==> src/rtl/fish_position_tracker.sv <==
// fish_position_tracker: integrates per-tick fish steps into a sprite position and runs its life cycle
//   Optional feature: define FISH_WRAP_EN to wrap at the horizontal edges instead of escaping.
//   Ports:
//     clk, rst          clock, asynchronous active-low reset
//     hm, vm            horizontal step / vertical sink drift (hm != 0 marks a move tick)
//     way               0 left, 1 right, 2 hooked (rise), 3 hold
//     appear            fish should exist
//     spawn_x, spawn_y  position loaded on spawn
//     h, v              current VGA pixel
//     fish_x, fish_y    sprite top-left corner
//     alive             fish is swimming or hooked
//     escaped, landed   one-cycle event pulses
//     fish_on, pix_addr registered sprite hit and sprite ROM address for (h,v)
module fish_position_tracker #(
   parameter int SCR_W  = 640,
   parameter int SCR_H  = 480,
   parameter int FISH_W = 32,
   parameter int FISH_H = 16,
   parameter int Y_TOP  = 120
) (
   input  logic       clk,
   input  logic       rst,
   input  logic [2:0] hm,
   input  logic [2:0] vm,
   input  logic [1:0] way,
   input  logic       appear,
   input  logic [9:0] spawn_x,
   input  logic [9:0] spawn_y,
   input  logic [9:0] h,
   input  logic [9:0] v,
   output logic [9:0] fish_x,
   output logic [9:0] fish_y,
   output logic       alive,
   output logic       escaped,
   output logic       landed,
   output logic       fish_on,
   output logic [8:0] pix_addr
);
   typedef enum logic [1:0] {IDLE, SWIM, HOOK, GONE} state_t;
   localparam logic [10:0] X_MAX = 11'(SCR_W - FISH_W);
   localparam logic [10:0] Y_MAX = 11'(SCR_H - FISH_H);
   localparam logic [10:0] Y_MIN = 11'(Y_TOP + 1);
   localparam logic [10:0] Y_SRF = 11'(Y_TOP);
   localparam logic [10:0] FW    = 11'(FISH_W);
   localparam logic [10:0] FH    = 11'(FISH_H);
`ifdef FISH_WRAP_EN
   localparam logic WRAP = 1'b1;
`else
   localparam logic WRAP = 1'b0;
`endif
   state_t state, state_n;
   logic [10:0] x11, y11, h11, v11, hm11, vm11, sx11, sy11, x_add, y_dn, dx, dy, x_n, y_n;
   logic tick, hooked, edge_l, edge_r, esc, land, move, in_box;
   assign x11   = {1'b0, fish_x};
   assign y11   = {1'b0, fish_y};
   assign h11   = {1'b0, h};
   assign v11   = {1'b0, v};
   assign sx11  = {1'b0, spawn_x};
   assign sy11  = {1'b0, spawn_y};
   assign hm11  = {8'd0, hm};
   assign vm11  = {8'd0, vm};
   assign tick  = hm != 3'd0;
   assign x_add = x11 + hm11;
   assign y_dn  = y11 + vm11;
   assign dx    = h11 - x11;
   assign dy    = v11 - y11;
   // way 2 seen while swimming already moves the fish as hooked on that same tick
   assign hooked = state == HOOK || (state == SWIM && way == 2'd2);
   assign edge_l = state == SWIM && tick && way == 2'd0 && hm11 > x11;
   assign edge_r = state == SWIM && tick && way == 2'd1 && x_add > X_MAX;
   assign esc    = !WRAP && (edge_l || edge_r);
   assign land   = hooked && tick && y11 <= Y_SRF + hm11;
   // an edge or landing event still completes when appear drops in the same cycle
   assign move   = (state == SWIM || state == HOOK) && tick && (appear || esc || land);
   assign in_box = alive && h11 >= x11 && h11 < x11 + FW && v11 >= y11 && v11 < y11 + FH;
   always_ff @(posedge clk or negedge rst)
      if (!rst) state <= IDLE;
      else      state <= state_n;
   always_comb begin
      state_n = state;
      case (state)
         IDLE:    state_n = appear ? SWIM : IDLE;
         SWIM:    state_n = (esc || land) ? GONE : !appear ? IDLE : hooked ? HOOK : SWIM;
         HOOK:    state_n = land ? GONE : !appear ? IDLE : HOOK;
         default: state_n = appear ? GONE : IDLE;
      endcase
   end
   always_comb alive = state == SWIM || state == HOOK;
   always_comb begin
      x_n = x11;
      y_n = y11;
      if (state == IDLE && appear) begin
         x_n = sx11 > X_MAX ? X_MAX : sx11;
         y_n = sy11 < Y_MIN ? Y_MIN : sy11 > Y_MAX ? Y_MAX : sy11;
      end else if (move && hooked) begin
         y_n = land ? Y_SRF : y11 - hm11;
      end else if (move && way != 2'd3) begin
         x_n = way == 2'd0 ? (edge_l ? (WRAP ? X_MAX : 11'd0) : x11 - hm11)
                           : (edge_r ? (WRAP ? 11'd0 : X_MAX) : x_add);
         y_n = y_dn > Y_MAX ? Y_MAX : y_dn;
      end
   end
   always_ff @(posedge clk or negedge rst)
      if (!rst) begin
         fish_x   <= '0;
         fish_y   <= '0;
         escaped  <= 1'b0;
         landed   <= 1'b0;
         fish_on  <= 1'b0;
         pix_addr <= '0;
      end else begin
         fish_x   <= x_n[9:0];
         fish_y   <= y_n[9:0];
         escaped  <= esc;
         landed   <= land;
         fish_on  <= in_box;
         pix_addr <= in_box ? 9'(dy * FW + dx) : 9'd0;
      end
endmodule

==> config.mk <==
export PLATFORM = asap7
export DESIGN_NAME = fish_position_tracker
export DESIGN_NICKNAME = d
export VERILOG_FILES = /design/src/rtl/fish_position_tracker.sv
export SDC_FILE = /design/constraint.sdc
export NUM_CORES = 1
export LEC_CHECK = 0
export ABC_AREA = 1
export BUFFER_PORTS_ARGS = -buffer_cell BUFx2_ASAP7_75t_R
export CORE_MARGIN = 1.5
export CORE_UTILIZATION = 60
export CORNER = BC
export CTS_CLUSTER_DIAMETER = 10
export DETAILED_ROUTE_END_ITERATION = 16
export PLACE_DENSITY = 0.9
export SETUP_SLACK_MARGIN = 20.0
export SYNTH_ARGS = -nofsm -noshare
export SYNTH_HDL_FRONTEND = slang
export SYNTH_SLANG_ARGS = --single-unit
==> constraint.sdc <==
# times in ps, capacitances in fF
create_clock -name clk -period 938 [get_ports clk]
set_input_delay 187.6 -clock clk [delete_from_list [all_inputs] [get_ports clk]]
set_output_delay 187.6 -clock clk [all_outputs]
set_load 2 [all_outputs]
==> results_dict.tcl, run 1 <==
set metrics [dict create \
    num_antenna_cells 0 \
    cts_buffer_depth 2 \
    die_area_um2 195 \
    wl_per_cell_um 2.02 \
    synthAdderAreaFrac_pct 5.63 \
    slowest_delay_ps 51 \
    cts_tree "built" \
    first_pass_iters 4 \
    ctsHoldBuffers 0 \
    wl_um 1610 \
    outcome "finished clean" \
    ys_seq_elements 34 \
    htree_levels 2 \
    rsz0062_at_grt "no" \
    vias 5533 \
    hold_slack_ps 43.0 \
    grt_pass1_vias 5411 \
    netlist_instances 620 \
    grt_usage_pct 10.1 \
    worstSetupStartpointType "input pin" \
    worstPathArrival_ps 625 \
    clock_skew_ps 3.13 \
    gp_congestion 0.574 \
    worst_pin_slew_ps 150 \
    critPathKind "in -> reg" \
    multiInputGateArea_um2 50.9 \
    drtIter0Drc 136 \
    rows 40 \
    fmax_mhz 1700 \
    dp_slack_ps 314 \
    die_h_um 14.0 \
    root_buffer "BUFx4" \
    m3_length_um 814 \
    cts_resized 0 \
    ys_async_sr_fraction_pct 100 \
    dr_wl_m4_um 216 \
    fin_nets 780 \
    start_util_pct 61.1 \
    area_delta_synth_final_pct 11.0 \
    fillers 599 \
    setup_violations 0 \
    dp_hpwl_um 1360 \
    ys_top_cells_by_area "DFFASRHQNx1 (18%), OAI21x1 (8.9%), XOR2x2 (6.9%)" \
    regArea_um2 12.9 \
    synth_comb_area_leader "simple AND/OR/NAND/NOR gates" \
    grt_max_degree 35 \
    yosys.area.top_type_share_pct 17.9 \
    cp_cell_sequence "BUFx2 > INVx2 > NOR2x2 > FAx1 > INVx1 > MAJx2 > NAND2x1 > XOR2x2 > INVx1 > NOR2x1 > NAND2x1 > OAI21x1 > OAI21x1 > OAI21x1 > NOR2x2 > INVx3 > NAND2x2 > NAND2x2 > OAI21x1" \
    via_per_inst 6.97 \
    required_ps 973 \
    grt-ovfl-total 0 \
    finalHoldViolations 0 \
    avgSynthCellArea_um2 0.116 \
    synth_xor_area_share_pct 8.02 \
    critPathMaxFanout 20 \
    clock_latency_ps 43 \
    cts_setup_buffers 0 \
    grt_pass1_wl_um 2580 \
    layout_setup_ws_ps 348 \
    cp_slowest_cell "OAI21x1" \
    cts.clk_slew.worst_paths_ps 17 \
    core_um2 118 \
    max-cap-violations 0 \
    io_buffers 83 \
    p_per_area_mw_per_mm2 9900 \
    cts.sinks 34 \
    ir_worst_vdd_v 0.00393 \
    synth_cell_type_count 39 \
    ys_seq_area_share_pct 17.9 \
    leakage_uw 0.0452 \
    fin_crit_ps 590 \
    die_w_um 14.0 \
    numCtsBuffers 5 \
    drc 0 \
    critPathCaptureType "flop" \
    yosys.area_share.simple_pct 32.3 \
    m2_length_um 524 \
    setup_tns_ps 0 \
    yosysWarnings 1 \
    netlist_area_um2 72.0 \
    synth_ff_type "DFFASRHQNx1" \
    synth_largest_area_cell "DFFASRHQNx1" \
    maxSlewViolCount 0 \
    hp-class "reg -> reg" \
    drive_gt1_share_pct 29.0 \
    critPathMostFrequentCell "OAI21x1" \
    ant_nets 0 \
    maxSlewHeadroom_pct 53.2 \
    ios 84 \
    synth-compound-area-share_pct 24.8 \
    period_share_pct 62.9 \
]
[path summary, 6_finish.rpt]
path	from	end	slack, ps	depth (start not counted)
max	hm[0]	fish_x[9]$_DFFE_PN0P_	348	19
min	fish_y[9]$_DFFE_PN0P_	fish_y[9]$_DFFE_PN0P_	43	1
max reg2reg	fish_x[1]$_DFFE_PN0P_	fish_x[9]$_DFFE_PN0P_	436	17
min reg2reg	fish_y[9]$_DFFE_PN0P_	fish_y[9]$_DFFE_PN0P_	43	1
max in group asynchronous	rst	fish_x[9]$_DFFE_PN0P_	752	1
min in group asynchronous	rst	state[1]$_DFF_PN0_	165	1
[Yosys cell counts (all sizes together) (2+ instances only)]
master     instances
OR4                6
OA211              4
AND5               2
OR5                2
AND4               2
OR3                2
XNOR2              5
DFFASRHQN         34
NOR3              15
NAND2             67
XOR2              31
AOI21             36
OA22               2
FA                16
AOI22              5
BUF               30
OR2                8
OA21              10
NAND3             20
AO21              41
AO22               4
AND3              23
AND2              24
INV              113
AOI211             2
OAI22              2
NOR2              52
OAI21             55
MAJ                6
[critical path: cells and delay by family]
kind	cells	cell delay, ps
AND/OR/NAND/NOR	7	152
buffers and inverters	5	92
AO/OA/AOI/OAI	4	85
adder cells (fa/ha/maj)	2	56
XOR/XNOR	1	28
[cell families (layout without fill, tap and decap cells)]
kind of cell,after synthesis,count (layout)
AO/OA/AOI/OAI,161,161
AND/OR/NAND/NOR,223,223
flip-flops,34,34
XOR/XNOR,36,36
adder cells (fa/ha/maj),22,22
other,1,34
buffers and inverters,143,204
[state kept, by name (all words and copies together), names as in the netlist]
| signal | cells |
|---|---|
| state | 2 |
| fish_on | 1 |
| escaped | 1 |
| fish_x | 10 |
| fish_y | 10 |
| pix_addr | 9 |
| landed | 1 |
[cell type report]
| type | instances | area share (%) |
|---|---|---|
| clock buffers | 7 | 1.15 |
| clock inverters | 1 | 0.110 |
| inverters | 113 | 6.45 |
| multi-input cells | 442 | 63.8 |
| flip-flops and latches | 34 | 16.1 |
| well taps | 80 | 2.92 |
| tie cells | 34 | 1.86 |
| repair buffers | 83 | 7.58 |
[layout by cell type, fill, tap and decap left out, types with 20 or more instances in the layout]
master | Yosys | layout
AO21x1 | 41 | 41
INVx1 | 103 | 103
AOI21x1 | 36 | 36
NAND2x1 | 55 | 55
XOR2x2 | 31 | 31
TIEHIx1 | 1 | 34
NAND3x1 | 20 | 20
OAI21x1 | 55 | 55
BUFx2 | 18 | 83
DFFASRHQNx1 | 34 | 34
NOR2x1 | 48 | 48
AND2x2 | 24 | 24
AND3x1 | 23 | 23
[stage by stage]
stage	instance area (um^2)	utilization, %	cells	power (uW)
after CTS	79.8	67.8	794	788
final	79.8	67.8	794	790
after floorplan	73.4	-	653	685
after global placement	78.8	66.9	786	729
after detailed placement	78.8	66.9	786	742
after global routing	79.8	67.8	794	819
[power by group]
| group | switching (uW) | total (uW) | leakage [uW] | internal [uW] |
|---|---|---|---|---|
| registers | 40.2 | 113 | 0.00370 | 73.0 |
| clock network | 21.1 | 46.4 | 0.000826 | 25.3 |
| logic | 360 | 631 | 0.0406 | 271 |
[per-layer routing]
layer,GRT usage [%],part of all wire (%),up-vias
M5,2.20,3.2,0
M6,0,0,0
M7,0,0,-
M4,2.83,13,60
M2,22.2,33,2947
M3,21.5,51,416
M1,-,-,2110
Power figures use the tool's default switching activity.
==> inputs of run 2 (changes only) <==
--- a/config.mk
+++ b/config.mk
@@ -8,11 +8,11 @@
 export ABC_AREA = 1
 export BUFFER_PORTS_ARGS = -buffer_cell BUFx2_ASAP7_75t_R
 export CORE_MARGIN = 1.5
-export CORE_UTILIZATION = 60
+export CORE_UTILIZATION = 53
 export CORNER = BC
 export CTS_CLUSTER_DIAMETER = 10
 export DETAILED_ROUTE_END_ITERATION = 16
-export PLACE_DENSITY = 0.9
+export PLACE_DENSITY = 0.84
 export SETUP_SLACK_MARGIN = 20.0
 export SYNTH_ARGS = -nofsm -noshare
 export SYNTH_HDL_FRONTEND = slang
==> constraint.sdc (replaced) <==
# times in ps, capacitances in fF
create_clock -name clk -period 510 [get_ports clk]
set_input_delay 102 -clock clk [delete_from_list [all_inputs] [get_ports clk]]
set_output_delay 102 -clock clk [all_outputs]
set_load 2 [all_outputs]
==> run 2 against run 1 <==
Combinational power is 84% higher; sequential cell count stayed put; worst setup slack worse by 270 ps; largest power group unchanged; clock-buffer cell count is 2 lower; non-clock buffer count is 5 higher; critical path type unchanged; sequential power is 85% higher; clock skew is 0.10 ps higher.
==> results_dict.tcl, run 2 (synthesized netlist as in run 1, its figures left out) <==
set metrics [dict create \
    outcome "finished clean" \
    critPathCaptureType "flop" \
    grt_max_degree 35 \
    cts.clk_slew.worst_paths_ps 18 \
    root_buffer "BUFx4" \
    cts_setup_buffers 0 \
    required_ps 537 \
    clock_skew_ps 3.23 \
    htree_levels 2 \
    die_area_um2 215 \
    num_antenna_cells 0 \
    ir_worst_vdd_v 0.00441 \
    cts_resized 0 \
    layout.cells.non_filler 803 \
    numCtsBuffers 5 \
    die_h_um 14.7 \
    placed_cells 795 \
    clock_latency_ps 43 \
    critPathMaxFanout 20 \
    grt-ovfl-total 0 \
    fin_crit_ps 433 \
    core_um2 132 \
    setup_tns_ps 0 \
    max-cap-violations 0 \
    drtIter0Drc 120 \
    area_delta_synth_final_pct 11.4 \
    cts.sinks 34 \
    fillers 686 \
    reg_top3 "fish_x (10), fish_y (10), pix_addr (9)" \
    cts_tree "built" \
    rsz0062_at_grt "no" \
    wl_per_cell_um 1.99 \
    vias 5532 \
    ctsHoldBuffers 0 \
    first_pass_iters 4 \
    slowest_delay_ps 59 \
    worstSetupStartpointType "input pin" \
    leakage_uw 0.0453 \
    rows 42 \
    setup_violations 0 \
    drive_gt1_share_pct 29.5 \
    worstPathArrival_ps 460 \
    dp_hpwl_um 1370 \
    die_w_um 14.7 \
    critPathKind "in -> reg" \
    via_per_inst 6.89 \
    cp_slowest_cell "NAND2x2" \
    cp_cell_sequence "BUFx2 > INVx2 > NOR2x2 > FAx1 > INVx1 > MAJx2 > NAND2x1 > XOR2x2 > INVx1 > NOR2x1 > NAND2x1 > OAI21x1 > OAI21x1 > OAI21x1 > NOR2x2 > INVx3 > NAND2x2 > NAND2x2 > OAI21x1" \
    critPathMostFrequentCell "OAI21x1" \
    ios 84 \
    hp-class "reg -> reg" \
    gp_congestion 0.580 \
    drc 0 \
    finalHoldViolations 0 \
    final_cell_mix "INVx1 (103), BUFx2 (83), NAND2x1 (55), OAI21x1 (55), NOR2x1 (48)" \
    period_share_pct 85.0 \
    grt_usage_pct 9.17 \
    maxSlewViolCount 0 \
    worst_pin_slew_ps 141 \
    fin_nets 785 \
    r2r_setup_slack_ps 80 \
    cpLargestDelayFamily "simple AND/OR/NAND/NOR gates" \
    grt_pass1_wl_um 2570 \
    start_util_pct 54.7 \
    fmax_mhz 2310 \
    ant_nets 0 \
    grt_pass1_vias 5324 \
    cts_buffer_depth 2 \
    p_per_area_mw_per_mm2 17900 \
    wl_um 1600 \
    crit_buf_inv 5 \
    io_buffers 83 \
    maxSlewHeadroom_pct 56.0 \
    layout_commonest_cell "INVx1" \
]
run 2: cell count changes in the layout (fill, tap and decap cells not counted), sizes merged:
cell / delta
BUF: +3
INV: +2
run 2: metrics by stage:
stage               utilization (%)  area [um^2]  power (uW)  setup slack [ps]  hold slack [ps]
floorplan                         -         73.4        1260               106             40.9
global placement               60.3         79.4        1350              54.0             44.0
detailed placement             60.3         79.4        1370              42.6             44.6
CTS                            60.9         80.1        1440              87.8             44.7
global route                   60.9         80.1        1490              68.0             46.6
finish                         60.9         80.1        1440              76.7             45.0
run 2: path summary, 6_finish.rpt:
kind                                            start               endpoint  cells after the start
max in group asynchronous                         rst  pix_addr[0]$_DFF_PN0_                      1
worst min register to register  fish_y[9]$_DFFE_PN0P_  fish_y[9]$_DFFE_PN0P_                      1
worst min-delay path            fish_y[9]$_DFFE_PN0P_  fish_y[9]$_DFFE_PN0P_                      1
worst max-delay path                            hm[0]  fish_x[0]$_DFFE_PN0P_                     19
worst max register to register  fish_x[1]$_DFFE_PN0P_  fish_x[0]$_DFFE_PN0P_                     17
min in group asynchronous                         rst     state[1]$_DFF_PN0_                      1
run 2: per-layer routing:
layer / GRT usage, % / routed length [um] / vias up / share of wire (%)
M1: - / - / 2119 / -
M5: 1.88 / 52 / 0 / 3.3
M6: 0 / 0 / 0 / 0
M4: 2.33 / 207 / 59 / 13
M3: 19.6 / 805 / 395 / 50
M7: 0 / 0 / - / 0
M2: 20.5 / 531 / 2959 / 33
run 2: cell type report:
cell class	instances	area, um^2	area share (%)
repair buffers	88	6.49	8.10
clock inverters	3	0.248	0.309
inverters	113	5.15	6.42
well taps	84	2.45	3.06
multi-input cells	442	50.9	63.5
flip-flops and latches	34	12.9	16.1
tie cells	34	1.49	1.86
clock buffers	5	0.510	0.637
run 2: report_power, final:
group / switching (uW) / total [uW] / internal, uW
Clock: 39.7 / 66.9 / 27.2
Combinational: 659 / 1160 / 502
Sequential: 74.4 / 209 / 134
==> inputs of run 3 (changes only) <==
--- a/config.mk
+++ b/config.mk
@@ -8,11 +8,11 @@
 export ABC_AREA = 1
 export BUFFER_PORTS_ARGS = -buffer_cell BUFx2_ASAP7_75t_R
 export CORE_MARGIN = 1.5
-export CORE_UTILIZATION = 53
+export CORE_UTILIZATION = 59
 export CORNER = BC
 export CTS_CLUSTER_DIAMETER = 10
 export DETAILED_ROUTE_END_ITERATION = 16
-export PLACE_DENSITY = 0.84
+export PLACE_DENSITY = 0.88
 export SETUP_SLACK_MARGIN = 20.0
 export SYNTH_ARGS = -nofsm -noshare
 export SYNTH_HDL_FRONTEND = slang
==> constraint.sdc (replaced) <==
# times in ps, capacitances in fF
create_clock -name clk -period 440 [get_ports clk]
set_input_delay 88 -clock clk [delete_from_list [all_inputs] [get_ports clk]]
set_output_delay 88 -clock clk [all_outputs]
set_load 2 [all_outputs]
==> run 3 against run 2 <==
Sequential power is 16% higher; final cell count is 0.25% higher; core utilization is 7.1 points higher; design area is 0.96% higher; first-iteration DRC count is 5.8% higher; clock skew is 0.38 ps higher; global-route usage is 0.71 points higher; critical path depth is 1 lower; die area is 8.1% lower; sequential share of layout area is 0.15 points lower; total power is 18% higher; routed wire length is 0.69% higher; critical endpoint is now fish_x[5]$_DFFE_PN0P_; largest power group unchanged.
==> results_dict.tcl, run 3 (synthesized netlist as in run 1, its figures left out) <==
set metrics [dict create \
    outcome "finished clean" \
    ir_worst_vdd_v 0.00834 \
    clock_skew_ps 3.60 \
    area_delta_synth_final_pct 12.5 \
    die_h_um 14.0 \
    vias 5612 \
    setup_violations 0 \
    worst_pin_slew_ps 120 \
    die_area_um2 197 \
    grt-ovfl-total 0 \
    wl_um 1610 \
    critPathMostFrequentCell "OAI21x1" \
    setup_tns_ps 0 \
    clock_latency_ps 43 \
    fin_crit_ps 397 \
    cp_slowest_cell "DFFASRHQNx1" \
    cts_tree "built" \
    max-cap-violations 0 \
    die_w_um 14.0 \
    final_core_util_pct 68.0 \
    core_um2 119 \
    required_ps 471 \
    crit_buf_inv 5 \
    final_cell_mix "INVx1 (103), BUFx2 (83), NAND2x1 (55), OAI21x1 (55), NOR2x1 (48)" \
    cts.sinks 34 \
    intPower_uw 800 \
    worstPathArrival_ps 429 \
    drive_gt1_share_pct 30.1 \
    critPathCaptureType "flop" \
    rsz0062_at_grt "no" \
    grt_pass1_wl_um 2530 \
    numCtsBuffers 5 \
    dp_hpwl_um 1360 \
    cts_buffer_depth 2 \
    grt_max_degree 35 \
    drtIter0Drc 127 \
    drc 0 \
    final_area_um2 80.9 \
    ant_nets 0 \
    maxSlewHeadroom_pct 62.5 \
    ios 84 \
    gp_congestion 0.554 \
    cts.clk_slew.worst_paths_ps 19 \
    seq_power_share_pct 14.2 \
    grt_usage_pct 9.88 \
    maxSlewViolCount 0 \
    rows 40 \
    pwr-share-clk_pct 5.8 \
    swShare_pct 52.9 \
    fmax_mhz 2520 \
    cp_cell_sequence "INVx3 > FAx1 > INVx1 > MAJx2 > NAND2x1 > XOR2x2 > INVx1 > NOR2x1 > NAND2x1 > OAI21x1 > OAI21x1 > OAI21x1 > NOR2x2 > INVx3 > NAND2x2 > BUFx6f > NAND2x2 > OAI21x1" \
    hp-class "reg -> reg" \
    p_per_area_mw_per_mm2 21000 \
    critPathKind "reg -> reg" \
    slowest_delay_ps 70 \
    wl_per_cell_um 2.00 \
    io_buffers 83 \
    htree_levels 2 \
    period_share_pct 90.3 \
    via_per_inst 6.97 \
    worstSetupStartpointType "flop" \
    cpLargestDelayFamily "buffers and inverters" \
    root_buffer "BUFx4" \
    ctsHoldBuffers 0 \
    leakage_uw 0.0462 \
    switching_power_uw 899 \
    grt_pass1_vias 5318 \
    fin_nets 791 \
    cts_setup_buffers 0 \
    finalHoldViolations 0 \
    critPathMaxFanout 9 \
    num_antenna_cells 0 \
    reg_top3 "fish_x (10), fish_y (10), pix_addr (9)" \
    start_util_pct 60.5 \
    cts_resized 0 \
    layout_commonest_cell "INVx1" \
    comb_power_share_pct 80.0 \
    place_area_um2 79.9 \
    first_pass_iters 4 \
]
==> run 3: final timing paths <==
check,endpoint,slack (ps),depth (start not counted),startpoint
min in group asynchronous,state[1]$_DFF_PN0_,64,1,rst
worst min register to register,fish_y[9]$_DFFE_PN0P_,45,1,fish_y[9]$_DFFE_PN0P_
worst min-delay path,fish_y[9]$_DFFE_PN0P_,45,1,fish_y[9]$_DFFE_PN0P_
max in group asynchronous,pix_addr[6]$_DFF_PN0_,352,1,rst
worst max-delay path,fish_x[5]$_DFFE_PN0P_,43,18,fish_x[1]$_DFFE_PN0P_
worst max register to register,fish_x[5]$_DFFE_PN0P_,43,18,fish_x[1]$_DFFE_PN0P_
==> run 3: power groups by stage <==
stage          Sequential, uW  Combinational (uW)  Clock (uW)
3_5_place_dp              243                1350           0
5_1_grt                   245                1410         102
6_report                  242                1360        98.2
3_3_place_gp              242                1330           0
4_1_cts                   240                1360        98.0
2_1_floorplan             180                1280           0
==> run 3: routing by layer <==
metal	vias to the layer above	routed length (um)	track usage, %
M1	2131	-	-
M2	2979	510	21.4
M3	444	811	21.2
M4	58	229	2.99
M5	0	57	2.16
M6	0	0	0
M7	-	0	0
==> run 3: area by class of cell <==
class | instances | area (um^2)
clock buffer | 7 | 0.919
multi-input combinational | 442 | 50.9
tap | 80 | 2.33
fill | 600 | 38.1
sequential | 34 | 12.9
clock inverter | 1 | 0.0875
timing repair buffer | 94 | 7.13
inverter | 113 | 5.15
tie | 34 | 1.49
==> run 3: metrics by stage <==
stage / instances / power [uW] / hold WS (ps) / setup WS [ps]
finish: 805 / 1700 / 44.9 / 42.6
global route: 805 / 1760 / 46.3 / 30.7
CTS: 805 / 1700 / 44.4 / 48.9
detailed placement: 797 / 1600 / 44.2 / 14.4
global placement: 797 / 1570 / 43.9 / 24.4
floorplan: 653 / 1460 / 40.9 / 50.4
